## config.mk

```make
export PLATFORM = ihp-sg13g2
export DESIGN_NAME = fb_line_scheduler
export DESIGN_NICKNAME = d
export VERILOG_FILES = /design/src/rtl/fb_sched_pkg.sv /design/src/rtl/fb_line_scheduler.sv
export SDC_FILE = /design/constraint.sdc
export NUM_CORES = 1
export LEC_CHECK = 0
export ABC_AREA = 1
export ABC_CLOCK_PERIOD_IN_PS = 1300
export BUFFER_PORTS_ARGS = -buffer_cell sg13g2_buf_1
export CORE_MARGIN = 20
export CORE_UTILIZATION = 25
export DETAILED_ROUTE_END_ITERATION = 6
export PLACE_DENSITY = 0.55
export SYNTH_ARGS = -nofsm -noshare
export SYNTH_HDL_FRONTEND = slang
export SYNTH_SLANG_ARGS = --single-unit
```

## constraint.sdc

```tcl
create_clock -name clk_i -period 1.3 [get_ports clk_i]
set_input_delay 0.065 -clock clk_i [delete_from_list [all_inputs] [get_ports clk_i]]
set_output_delay 0.065 -clock clk_i [all_outputs]
set_load 0.05 [all_outputs]
```

## src/rtl/fb_sched_pkg.sv

```systemverilog
// fb_sched_pkg
//   Shared types and helpers for the framebuffer line scheduler:
//   - sched_state_e   : memory-port FSM states
//   - bursts_per_line : bursts needed to fetch one active line
//   - disp_addr       : start pixel address of a display burst (full
//                       precision; the caller truncates to its bus width)
package fb_sched_pkg;

  typedef enum logic [2:0] {
    IDLE      = 3'd0,
    DISP_REQ  = 3'd1,
    DISP_WAIT = 3'd2,
    WR_REQ    = 3'd3,
    WR_WAIT   = 3'd4
  } sched_state_e;

  function automatic int bursts_per_line(input int h_pixels, input int burst_len);
    return h_pixels / burst_len;
  endfunction

  function automatic logic [63:0] disp_addr(input int unsigned base,
                                            input int unsigned line,
                                            input int unsigned h_pixels,
                                            input int unsigned burst_idx,
                                            input int unsigned burst_len);
    return 64'(base) + 64'(line) * 64'(h_pixels) + 64'(burst_idx) * 64'(burst_len);
  endfunction

endpackage

```

## src/rtl/fb_line_scheduler.sv

```systemverilog
// fb_line_scheduler
//   Prefetches the next display line into a ping-pong line buffer as a
//   series of memory bursts, sharing the single framebuffer port with one
//   draw-engine writer. Display reads win arbitration, but once
//   MAX_DISP_RUN display bursts have gone back to back a waiting writer is
//   served next. A line still unfinished when the next line_start arrives
//   raises the sticky underrun flag and is abandoned.
//
// Ports
//   clk_i, rst_n_i      clock, asynchronous active-low reset
//   enable_i            allow new line schedules (a line in progress finishes)
//   line_start_i        start-of-hblank pulse, vcount_i valid with it
//   vcount_i            current line number
//   wr_req_i/wr_addr_i  writer burst request (held until grant) and address
//   wr_gnt_o            one-cycle pulse when the writer burst is accepted
//   mem_req_o/we/addr   burst request to memory, stable until mem_ack_i
//   mem_ack_i           memory accepted the request
//   mem_done_i          accepted burst completed
//   lb_bank_o/lb_burst_o line-buffer bank / slot of the in-flight display burst
//   line_ready_o        pulse when every burst of the target line completed
//   underrun_o          sticky underrun flag
module fb_line_scheduler
  import fb_sched_pkg::*;
#(
  parameter int          ACTIVE_H_PIXELS = 1280,
  parameter int          ACTIVE_LINES    = 720,
  parameter int          TOTAL_LINES     = 750,
  parameter int          BURST_LEN       = 64,
  parameter int          MAX_DISP_RUN    = 4,
  parameter int          ADDR_W          = 24,
  parameter int unsigned FB_BASE         = 0
) (
  input  logic                                         clk_i,
  input  logic                                         rst_n_i,
  input  logic                                         enable_i,
  input  logic                                         line_start_i,
  input  logic [$clog2(TOTAL_LINES)-1:0]               vcount_i,
  input  logic                                         wr_req_i,
  input  logic [ADDR_W-1:0]                            wr_addr_i,
  output logic                                         wr_gnt_o,
  output logic                                         mem_req_o,
  output logic                                         mem_we_o,
  output logic [ADDR_W-1:0]                            mem_addr_o,
  input  logic                                         mem_ack_i,
  input  logic                                         mem_done_i,
  output logic                                         lb_bank_o,
  output logic [$clog2(ACTIVE_H_PIXELS/BURST_LEN)-1:0] lb_burst_o,
  output logic                                         line_ready_o,
  output logic                                         underrun_o
);

  localparam int BPL   = bursts_per_line(ACTIVE_H_PIXELS, BURST_LEN);
  localparam int VC_W  = $clog2(TOTAL_LINES);
  localparam int LB_W  = $clog2(BPL);
  localparam int REM_W = $clog2(BPL + 1);
  localparam int RUN_W = $clog2(MAX_DISP_RUN + 1);

  sched_state_e     state;
  logic [REM_W-1:0] remaining;
  logic [LB_W-1:0]  burst_idx;
  logic [VC_W-1:0]  target;
  logic [RUN_W-1:0] run;
  logic             stale;

  logic [VC_W-1:0]  tgt_c;
  logic             sched_c;
  logic             done_live_c;
  logic             done_stale_c;
  logic             in_flight_c;
  logic [REM_W-1:0] rem_eff_c;

  // Line-start decode and completion bookkeeping
  always_comb begin
    tgt_c        = (vcount_i == VC_W'(TOTAL_LINES - 1)) ? '0 : vcount_i + VC_W'(1);
    sched_c      = line_start_i && enable_i && (32'(tgt_c) < ACTIVE_LINES);
    done_live_c  = (state == DISP_WAIT) && mem_done_i && !stale;
    done_stale_c = (state == DISP_WAIT) && mem_done_i && stale;
    rem_eff_c    = done_live_c ? remaining - REM_W'(1) : remaining;
    // A display burst of the current line is still owed a mem_done_i
    in_flight_c  = (state == DISP_REQ) || ((state == DISP_WAIT) && !mem_done_i);
  end

  // Scheduler FSM, counters and registered outputs
  always_ff @(posedge clk_i or negedge rst_n_i) begin
    if (!rst_n_i) begin
      state        <= IDLE;
      remaining    <= '0;
      burst_idx    <= '0;
      target       <= '0;
      run          <= '0;
      stale        <= 1'b0;
      wr_gnt_o     <= 1'b0;
      mem_req_o    <= 1'b0;
      mem_we_o     <= 1'b0;
      mem_addr_o   <= '0;
      lb_bank_o    <= 1'b0;
      lb_burst_o   <= '0;
      line_ready_o <= 1'b0;
      underrun_o   <= 1'b0;
    end else begin
      wr_gnt_o     <= 1'b0;
      line_ready_o <= 1'b0;

      if (line_start_i && (rem_eff_c != '0)) begin
        underrun_o <= 1'b1;
      end

      // A new schedule overrides any same-cycle completion of the old line
      if (sched_c) begin
        remaining <= REM_W'(BPL);
        burst_idx <= '0;
        target    <= tgt_c;
      end else if (done_live_c) begin
        remaining <= rem_eff_c;
        burst_idx <= burst_idx + LB_W'(1);
      end

      if (done_live_c && (remaining == REM_W'(1))) begin
        line_ready_o <= 1'b1;
      end

      if (sched_c && in_flight_c) begin
        stale <= 1'b1;
      end else if (done_stale_c) begin
        stale <= 1'b0;
      end

      case (state)
        IDLE: begin
          if (remaining == '0) begin
            run <= '0;
          end
          // Hold off one cycle when a schedule lands here so the request
          // is built from the new line's address
          if (!sched_c) begin
            if ((remaining != '0) && (!wr_req_i || (run < RUN_W'(MAX_DISP_RUN)))) begin
              state      <= DISP_REQ;
              mem_req_o  <= 1'b1;
              mem_we_o   <= 1'b0;
              mem_addr_o <= ADDR_W'(disp_addr(FB_BASE, 32'(target),
                                              ACTIVE_H_PIXELS, 32'(burst_idx),
                                              BURST_LEN));
              lb_bank_o  <= target[0];
              lb_burst_o <= burst_idx;
            end else if (wr_req_i) begin
              state      <= WR_REQ;
              mem_req_o  <= 1'b1;
              mem_we_o   <= 1'b1;
              mem_addr_o <= wr_addr_i;
            end
          end
        end

        DISP_REQ: begin
          if (mem_ack_i) begin
            state      <= DISP_WAIT;
            mem_req_o  <= 1'b0;
            mem_addr_o <= '0;
            if (run != RUN_W'(MAX_DISP_RUN)) begin
              run <= run + RUN_W'(1);
            end
          end
        end

        DISP_WAIT: begin
          if (mem_done_i) begin
            state      <= IDLE;
            lb_bank_o  <= 1'b0;
            lb_burst_o <= '0;
          end
        end

        WR_REQ: begin
          if (mem_ack_i) begin
            state      <= WR_WAIT;
            mem_req_o  <= 1'b0;
            mem_we_o   <= 1'b0;
            mem_addr_o <= '0;
            wr_gnt_o   <= 1'b1;
            run        <= '0;
          end
        end

        WR_WAIT: begin
          if (mem_done_i) begin
            state <= IDLE;
          end
        end

        default: state <= IDLE;
      endcase
    end
  end

endmodule
```

==> flow_metrics.py, run 1 <==
metrics = {
    "run_status": {
        "status": "finished with violations",
        "violations": "fanout limit, setup timing",
    },
    "worst_setup_path": {
        "timing.rr.end": "mem_addr_o[17]",
        "r2r_slack_ps": -150,
        "critPathKind": "reg2reg",
        "cp_max_fo": 7,
        "required_ps": 1480,
        "rr_worst_depth": 14,
        "crit_start": "target[4]",
        "startpoint_type": "flop",
        "worst_setup_path_end_kind": "flop",
        "r2r_start": "target[4]",
        "cp.arrival_ps": 1620,
    },
    "placed_design": {
        "gp_congestion": 0.517,
        "dp_slack_ps": -349,
        "place_hpwl_um": 12400,
        "portBuffers": 75,
    },
    "synthesis": {
        "synth_ff_type": "dfrbpq_1",
        "yosysSeqAreaShare_pct": 44.4,
        "synthCells": 493,
        "syn-num-nets": 534,
        "synthDistinctLibCells": 32,
        "synth.avg_cell_area_um2": 13.9,
        "synth_area_um2": 6840,
        "yosys_warnings": 1,
        "yosys_register_bits": 62,
    },
    "sta": {
        "rsz0062_at_grt": "true",
        "max_slew_margin_pct": 90.3,
        "worst_pin_slew_ps": 243,
        "fin_crit_sh_pct": 111,
        "drv_fanout": 1,
        "max_freq_mhz": 691,
        "setup_ws_ps": -147,
        "fin_crit_ps": 1450,
        "timing_hold_violations_final": 0,
        "report.final.setup_viol": 15,
        "report.final.slew_viol_count": 0,
        "clock-skew-final_ps": 7.46,
    },
    "detailed_routing": {
        "routed_wl_um": 16500,
        "route.detailed.drc": 0,
        "ant_nets": 0,
        "wl_per_cell_um": 19.3,
        "drt-initial-drc-count": 154,
        "wl_metal4_um": 262,
        "vias": 4161,
        "wl_metal3_um": 8040,
        "metal2_length_um": 8230,
        "viasPerCell": 4.87,
        "drt-pass1-iter-count": 4,
    },
    "final_layout": {
        "diodes": 0,
        "syn_to_final_growth_pct": 59.9,
        "finish.utilization_pct": 40.8,
        "layout.nets": 896,
        "drive_above_1_share_pct": 20.1,
    },
    "clock_tree": {
        "clk_pin_slew_worst_paths_ps": 30,
        "root_buffer": "buf_8",
        "cts_sinks": 62,
        "cts.htree.levels": 4,
        "clock_latency_ps": 290,
        "clockBufferDepth": 2,
        "cts_made_buffers": 17,
        "cts_tree": "built",
    },
    "min_path": {
        "holdPathEnd": "mem_addr_o[11]",
        "min_path_cells": 3,
        "holdCritStartpoint": "wr_addr_i[11]",
        "hold_class": "in2reg",
    },
    "job": {
        "maxCapViolations": 0,
    },
    "pwr": {
        "ir_drop_mv": 10.9,
        "total_power_w": 0.0101,
        "p_clk_share_pct": 25.1,
        "p_int_w": 0.00710,
        "power_frac_seq_pct": 33.4,
        "power.density_nw_per_um2": 925,
        "switching_share_pct": 29.9,
        "p_leak_nw": 1060,
        "comb_power_share_pct": 41.5,
        "switching_power_w": 0.00303,
    },
    "die": {
        "die_w_um": 205,
        "ios": 76,
        "die_y_um": 205,
        "tap_cells": 0,
        "rows": 43,
        "die-area_um2": 42200,
        "initial_core_util_pct": 25.5,
        "core_um2": 26800,
    },
    "global_routing": {
        "grt_max_degree": 17,
        "overflow": 0,
        "antenna_found_initial": 0,
        "grt.total_usage_pct": 5.28,
        "grt_pass1_wl_um": 25400,
        "grt_pass1_vias": 4336,
    },
}
## sequential cells by signal, summed over array words and instances (netlist names), 3 cells and up
signal and cells:
state 3, mem_addr_o 24, target 10, run 3
lb_burst_o 5, remaining 5, burst_idx 5
## power by group through the flow
stage	combinational, W	sequential, W	clock (W)
floorplan	0.00191	0.00371	0
global placement	0.00315	0.00338	0
detailed placement	0.00316	0.00338	0
CTS	0.00355	0.00338	0.00258
global route	0.00457	0.00342	0.00266
finish	0.00421	0.00338	0.00254
## layer usage
metal   vias up  global-route usage, %  part of all wire [%]
Metal2     1760                   11.8                    50
Metal5        -                      0                     0
Metal1     2361                      -                     -
Metal4        0                      0                   1.6
Metal3       40                   9.57                    49
## through the flow
step,TNS [ps],area [µm²],hold slack [ps],cells
2_1_floorplan,-881,6980,137,493
3_3_place_gp,-11840,8570,231,721
3_5_place_dp,-14190,8570,234,721
4_1_cts,-692,10400,4.87,840
5_1_grt,-4020,10900,6.46,855
6_report,-1040,10900,2.92,855
## cell type report
cell class	count	area, µm²
clock buffers	17	749
clock inverters	2	10.9
fillers	1730	15900
repair buffers	360	3310
flip-flops and latches	62	3060
inverters	72	450
multi-input cells	342	3370
## critical path, stage by stage (launching register included)
cell and delay (ps):
dfrbpq_2 230, nand2_2 100, nand3b_1 100, nand2_2 70, nor2_2 80, nand3_1 110, nand2_2 70, xor2_1 140
nor2_2 70, buf_1 80, buf_1 70, inv_2 30, a21oi_2 60, nor3_2 80, nor2_1 50
## cell families after synthesis
group / count (synthesis) / share of synthesized area [%]
buffers and inverters: 89 / 10.6
multiplexers: 1 / 0.265
flip-flops: 62 / 44.4
XOR/XNOR: 24 / 5.09
AND/OR/NAND/NOR: 233 / 28.0
AO/OA/AOI/OAI: 84 / 11.7
## how the worst max path moves through the flow
stage / endpoint / slack [ps] / depth (start not counted)
final: mem_addr_o[17] / -150 / 14
after CTS: mem_addr_o[19] / -140 / 13
after detailed placement: mem_addr_o[7] / -350 / 16
after global placement: mem_addr_o[9] / -310 / 17
after global routing: mem_addr_o[19] / -240 / 13
after floorplan: mem_addr_o[19] / -60 / 14
## Yosys cell counts, types with 4 or more instances
master	n	area [µm²]
nor2_2	4	43.5
a22oi_1	11	119
a21oi_1	23	209
nor3_1	12	109
nand3_1	37	336
nor2b_1	8	72.6
nand2b_1	11	99.8
dfrbpq_1	62	3040
nand2_2	4	43.5
nand2_1	94	682
o21ai_1	46	417
buf_8	7	165
xnor2_1	14	203
buf_2	4	36.3
inv_1	71	386
nor2_1	47	341
xor2_1	10	145
## cells in the final DEF (no fill, tap or decap)
cell,count
buf_1,297
inv_1,59
nand2_1,53
dfrbpq_1,52
o21ai_1,46
nand2_2,45
nand3_1,37
nor2_1,27
nor2_2,24
buf_16,23
buf_2,23
dlygate4sd3_1,20
a21oi_1,17
xnor2_1,14
inv_2,13
buf_8,13
a22oi_1,11
nand2b_1,10
xor2_1,10
dfrbpq_2,10
nor3_1,9
a21oi_2,8
nor3_2,5
nor2b_1,5
nor2b_2,4
nor4_1,3
nand3b_1,3
and2_1,3
nand4_1,2
a21o_1,2
inv_4,1
and3_1,1
mux2_1,1
or2_1,1
inv_16,1
nand2b_2,1
buf_4,1
## timing repair
| action | 4_1_cts | 5_1_grt |
|---|---|---|
| hold endpoints to repair | 19 | 2 |
| gates resized for setup | 51 | 61 |
| hold buffers | 18 | 2 |
| setup buffers | 83 | 43 |
| pin swaps | 43 | 53 |
| setup endpoints to repair | 34 | 52 |
Note: power is estimated with default switching activity, not from simulation.
==> inputs of run 2 (changes only) <==
--- a/config.mk
+++ b/config.mk
@@ -5,7 +5,7 @@
 export SDC_FILE = /design/constraint.sdc
 export NUM_CORES = 1
 export LEC_CHECK = 0
-export ABC_AREA = 1
+export ABC_AREA = 0
 export ABC_CLOCK_PERIOD_IN_PS = 1300
 export BUFFER_PORTS_ARGS = -buffer_cell sg13g2_buf_1
 export CORE_MARGIN = 20
==> run 2 against run 1 <==
Compared with the run above: the flow still finishes with violations (fanout limit, setup timing); clock power up 7%; area after synthesis increased by 11%; highest routed layer unchanged; die area increased by 8.6%; clock-buffer cell count grew 13; wire length increased by 9.7%; final area decreased by 2.2%; critical endpoint is now mem_addr_o[18]; sequential share of layout area up 0.56 points; hold slack gained 38 ps; synthesized cell count increased by 6.7%; register-to-register slack lost 30 ps; setup slack worse by 26 ps.
==> flow_metrics.py, run 2 <==
metrics = {
    "run_status": {
        "status": "finished with violations",
        "violations": "fanout limit, setup timing",
    },
    "placed_design": {
        "gp_congestion": 0.504,
        "dp_slack_ps": -207,
        "place_hpwl_um": 14400,
        "portBuffers": 75,
    },
    "detailed_routing": {
        "drt-pass1-iter-count": 4,
        "ant_nets": 0,
        "drt-initial-drc-count": 226,
        "route.detailed.drc": 0,
        "wl_per_cell_um": 22.9,
        "viasPerCell": 5.48,
        "vias": 4341,
        "routed_wl_um": 18100,
    },
    "sta": {
        "max_freq_mhz": 679,
        "drv_fanout": 1,
        "fin_crit_sh_pct": 113,
        "rsz0062_at_grt": "true",
        "setup_ws_ps": -172,
        "timing_hold_violations_final": 0,
        "report.final.setup_viol": 24,
        "fin_crit_ps": 1470,
        "worst_pin_slew_ps": 241,
        "report.final.slew_viol_count": 0,
        "clock-skew-final_ps": 9.82,
        "max_slew_margin_pct": 90.4,
    },
    "worst_setup_path": {
        "critPathKind": "reg2reg",
        "cp_max_fo": 4,
        "cp.arrival_ps": 1640,
        "startpoint_type": "flop",
        "required_ps": 1470,
        "worst_setup_path_end_kind": "flop",
    },
    "synthesis": {
        "synthCells": 526,
        "yosys_warnings": 1,
        "yosysMostFrequentCell": "dfrbpq_1",
        "synth_area_leaders": "dfrbpq_1 (40%), o21ai_1 (7.3%), nand2_1 (5.1%)",
        "synth_top_area_share_pct": 40.1,
        "synth_top_area_cell": "dfrbpq_1",
        "synth_area_um2": 7580,
        "synthDistinctLibCells": 38,
        "synth.avg_cell_area_um2": 14.4,
        "yosys_register_bits": 62,
        "synth_common_cells": "dfrbpq_1 (62), o21ai_1 (61), nand2_1 (53)",
        "yosysSeqAreaShare_pct": 40.1,
        "syn-num-nets": 567,
        "synth_ff_type": "dfrbpq_1",
    },
    "pwr": {
        "power.density_nw_per_um2": 893,
        "ir_drop_mv": 20.0,
        "p_leak_nw": 1240,
    },
    "global_routing": {
        "antenna_found_initial": 0,
        "overflow": 0,
        "grt_pass1_wl_um": 28500,
        "grt_pass1_vias": 4436,
        "grt.total_usage_pct": 5.49,
        "grt_max_degree": 17,
    },
    "clock_tree": {
        "cts_sinks": 62,
        "cts_tree": "built",
        "cts.htree.levels": 4,
        "cts_made_buffers": 17,
        "clk_pin_slew_worst_paths_ps": 30,
        "root_buffer": "buf_8",
        "clockBufferDepth": 2,
        "clock_latency_ps": 300,
    },
    "die": {
        "rows": 45,
        "die_y_um": 214,
        "die-area_um2": 45800,
        "initial_core_util_pct": 25.6,
        "core_um2": 29600,
        "die_w_um": 214,
        "ios": 76,
        "tap_cells": 0,
    },
    "final_layout": {
        "reg_top3": "mem_addr_o: 24 flops, target: 10 flops",
        "drive_above_1_share_pct": 14.1,
        "layout_commonest_cell": "buf_1",
        "regMostFlops": "mem_addr_o",
        "syn_to_final_growth_pct": 41.3,
        "diodes": 0,
        "final_cell_mix": "buf_1 (231), o21ai_1 (61), dfrbpq_1 (56)",
        "layout.nets": 820,
        "largest_reg_flops": 24,
        "finish.utilization_pct": 36.2,
    },
    "job": {
        "maxCapViolations": 0,
    },
    "min_path": {
        "hold_class": "in2reg",
    },
}
run 2: cell count changes after synthesis, moves of 6 or more:
cell,previous run,this run
a21o_1,2,25
nand2_1,94,53
nand3b_1,3,10
o21ai_1,46,61
nand3_1,37,25
buf_2,4,13
nand2b_1,11,19
and2_1,3,20
xnor2_1,14,25
buf_1,2,25
a21oi_1,23,29
inv_1,71,18
nor2_1,47,38
run 2: critical path, stage by stage (launching register included):
cell and delay (ps):
dfrbpq_2 190, or3_1 160, a22oi_1 100, o21ai_1 160, a221oi_1 220, o21ai_1 110, or4_1 210, xnor2_1 110
o21ai_1 80
run 2: timing repair:
item / CTS / global route
setup buffers: 28 / 8
endpoints found under the setup margin: 32 / 39
hold buffers: 13 / 0
resized for setup: 34 / 30
pin swaps: 38 / 22
endpoints found under the hold margin: 13 / 0
run 2: final timing paths:
kind | startpoint | end | slack [ps] | cells past startpoint
min in group asynchronous | rst_n_i | burst_idx[2] | 60 | 2
worst max register to register | target[4] | mem_addr_o[18] | -170 | 8
worst min-delay path | wr_addr_i[16] | mem_addr_o[16] | 40 | 4
worst min register to register | underrun_o | underrun_o | 280 | 1
max in group asynchronous | rst_n_i | mem_addr_o[0] | 820 | 4
worst max-delay path | target[4] | mem_addr_o[18] | -170 | 8
run 2: layout make-up:
class,instances,area [µm²]
inverter,19,105
multi-input combinational,400,4140
timing repair buffer,279,2550
clock inverter,2,10.9
fill,1923,18900
clock buffer,30,844
sequential,62,3050
run 2: logic make-up (layout without fill, tap and decap cells):
kind of cell	count (synthesis)	count (layout)	share of synthesized area [%]
mux	2	2	0.479
buf+inv	64	330	7.33
compound gates	136	136	18.3
xor+xnor	37	37	7.09
flops	62	62	40.1
simple gates	225	225	26.7
run 2: routing by layer:
metal,routed length (µm),track usage (%),vias up,share of wire (%)
Metal4,574,0.107,0,3.2
Metal5,0,0,-,0
Metal2,10200,14.7,1894,56
Metal1,-,-,2364,-
Metal3,7320,7.94,83,40
run 2: metrics by stage:
stage               setup TNS (ps)  instances  power [W]  cell area (µm²)  hold slack, ps
floorplan                     -383        526    0.00526             7590             146
global placement             -3490        728    0.00632             9140             224
detailed placement           -3800        728    0.00633             9140             229
CTS                          -2120        786    0.00943            10500            16.1
global route                 -4880        792     0.0101            10700            29.6
finish                       -1940        792    0.00955            10700            40.9
run 2: power breakdown:
group / switching, W / internal, W
logic: 0.00187 / 0.00162
registers: 0.000177 / 0.00316
clock network: 0.000767 / 0.00196
==> inputs of run 3 (changes only) <==
--- a/config.mk
+++ b/config.mk
@@ -9,9 +9,10 @@
 export ABC_CLOCK_PERIOD_IN_PS = 1300
 export BUFFER_PORTS_ARGS = -buffer_cell sg13g2_buf_1
 export CORE_MARGIN = 20
-export CORE_UTILIZATION = 25
+export CORE_UTILIZATION = 39
 export DETAILED_ROUTE_END_ITERATION = 6
-export PLACE_DENSITY = 0.55
+export PLACE_DENSITY = 0.73
+export RECOVER_POWER = 100
 export SYNTH_ARGS = -nofsm -noshare
 export SYNTH_HDL_FRONTEND = slang
 export SYNTH_SLANG_ARGS = --single-unit
==> run 3 against run 2 <==
Compared with the run above: highest routed layer is now Metal5; setup slack lost 47 ps; maximum frequency shrank 3.1%; total power grew 0.39%; wire length grew 2.9%; sequential cell count is the same; non-clock buffer count shrank 14; critical endpoint unchanged; the flow still finishes with violations (fanout limit, setup timing); largest power group unchanged; final area shrank 0.88%; sequential power is essentially flat.
==> flow_metrics.py, run 3 (same netlist as run 2, synthesis figures left out) <==
metrics = {
    "run_status": {
        "status": "finished with violations",
        "violations": "fanout limit, setup timing",
    },
    "die": {
        "die_y_um": 179,
        "die-area_um2": 32200,
        "initial_core_util_pct": 40.0,
        "die_w_um": 179,
        "tap_cells": 0,
        "rows": 36,
        "ios": 76,
        "core_um2": 18900,
    },
    "detailed_routing": {
        "wl_per_cell_um": 24.0,
        "drt-pass1-iter-count": 4,
        "ant_nets": 0,
        "routed_wl_um": 18700,
        "route.detailed.drc": 0,
        "wl_metal3_um": 7090,
        "metal2_length_um": 10600,
        "vias": 4681,
        "viasPerCell": 6.02,
        "drt-initial-drc-count": 272,
        "wl_metal4_um": 895,
    },
    "clock_tree": {
        "clockBufferDepth": 2,
        "cts_tree": "built",
        "cts_made_buffers": 17,
        "root_buffer": "buf_8",
        "clk_pin_slew_worst_paths_ps": 30,
        "cts_sinks": 62,
        "cts.htree.levels": 4,
        "clock_latency_ps": 290,
    },
    "worst_setup_path": {
        "cp.arrival_ps": 1680,
        "startpoint_type": "flop",
        "critPathKind": "reg2reg",
        "cp_max_fo": 4,
        "worst_setup_path_end_kind": "flop",
        "required_ps": 1460,
    },
    "placed_design": {
        "place_hpwl_um": 13600,
        "dpl-instance-area_um2": 8980,
        "portBuffers": 75,
        "gp_congestion": 0.506,
    },
    "global_routing": {
        "grt_pass1_wl_um": 29000,
        "grt_max_degree": 17,
        "overflow": 0,
        "grt.total_usage_pct": 7.83,
        "grt_pass1_vias": 4497,
        "antenna_found_initial": 0,
    },
    "sta": {
        "setup_ws_ps": -220,
        "timing_hold_violations_final": 0,
        "fin_crit_sh_pct": 117,
        "report.final.setup_viol": 33,
        "worst_pin_slew_ps": 249,
        "drv_fanout": 1,
        "max_freq_mhz": 658,
        "holdWs_ps": 21.0,
        "rsz0062_at_grt": "true",
        "clock-skew-final_ps": 4.63,
        "report.final.slew_viol_count": 0,
        "fin_crit_ps": 1520,
        "max_slew_margin_pct": 90.1,
    },
    "final_layout": {
        "layout_commonest_cell": "buf_1",
        "reg_top3": "mem_addr_o: 24 flops, target: 10 flops",
        "finish.utilization_pct": 56.0,
        "largest_reg_flops": 24,
        "drive_above_1_share_pct": 14.3,
        "final_cell_mix": "buf_1 (224), o21ai_1 (61), dfrbpq_1 (55)",
        "syn_to_final_growth_pct": 40.0,
        "diodes": 0,
        "regMostFlops": "mem_addr_o",
        "layout.nets": 806,
        "stdcell_area_um2": 10600,
    },
    "pwr": {
        "total_power_w": 0.00959,
        "p_leak_nw": 603,
        "ir_drop_mv": 15.0,
        "power.density_nw_per_um2": 904,
    },
    "min_path": {
        "hold_class": "in2reg",
    },
    "job": {
        "maxCapViolations": 0,
    },
}
## run 3: cell count changes in the layout (fill, tap and decap cells not counted), sizes merged
cell and delta:
buf -13, dlygate4sd3 -1
## run 3: path summary, 6_finish.rpt
check,cells after the start,to,start,slack [ps]
max in group asynchronous,4,target[4],rst_n_i,410
setup / recovery,10,mem_addr_o[18],target[3],-220
setup reg to reg,10,mem_addr_o[18],target[3],-220
min in group asynchronous,2,run[0],rst_n_i,360
hold reg to reg,1,underrun_o,underrun_o,280
hold / removal,2,wr_gnt_o,mem_ack_i,20
## run 3: final cells by class
| class | count | area (µm²) |
|---|---|---|
| clock buffer | 30 | 844 |
| clock inverter | 2 | 10.9 |
| fill | 1003 | 8330 |
| inverter | 19 | 105 |
| multi-input combinational | 400 | 4170 |
| sequential | 62 | 3050 |
| timing repair buffer | 265 | 2430 |
## run 3: report_power, final
| part | internal, W | switching [W] |
|---|---|---|
| clock | 0.00195 | 0.000757 |
| sequential | 0.00316 | 0.000201 |
| combinational | 0.00158 | 0.00193 |
| total | 0.00670 | 0.00289 |
## run 3: metal layers
metal / GRT usage [%] / part of all wire [%] / vias to the layer above
Metal2: 21.8 / 57 / 2147
Metal3: 10.8 / 38 / 185
Metal1: - / - / 2341
Metal5: 0 / 0.38 / -
Metal4: 0 / 4.8 / 8
## run 3: metrics by stage
step | instances | setup WS (ps) | TNS, ps
floorplan | 526 | -154 | -383
global route | 778 | -317 | -6960
finish | 778 | -220 | -3220
detailed placement | 710 | -258 | -4020
global placement | 710 | -148 | -2340
CTS | 765 | -189 | -1770
## run 3: repair_timing
action | in CTS | in global routing
endpoints found under the hold margin | 13 | 0
pin swaps | 44 | 28
endpoints found under the setup margin | 33 | 45
resized for setup | 52 | 29
setup buffers | 15 | 16
hold buffers | 12 | 0
## run 3: worst max-delay path, stage by stage (launching register included)
cell and delay (ps):
dfrbpq_2 210, nor2b_2 120, buf_1 80, a22oi_1 60
o21ai_1 190, buf_1 130, a22oi_1 80, and4_1 120
or4_1 200, xnor2_1 110, o21ai_1 90
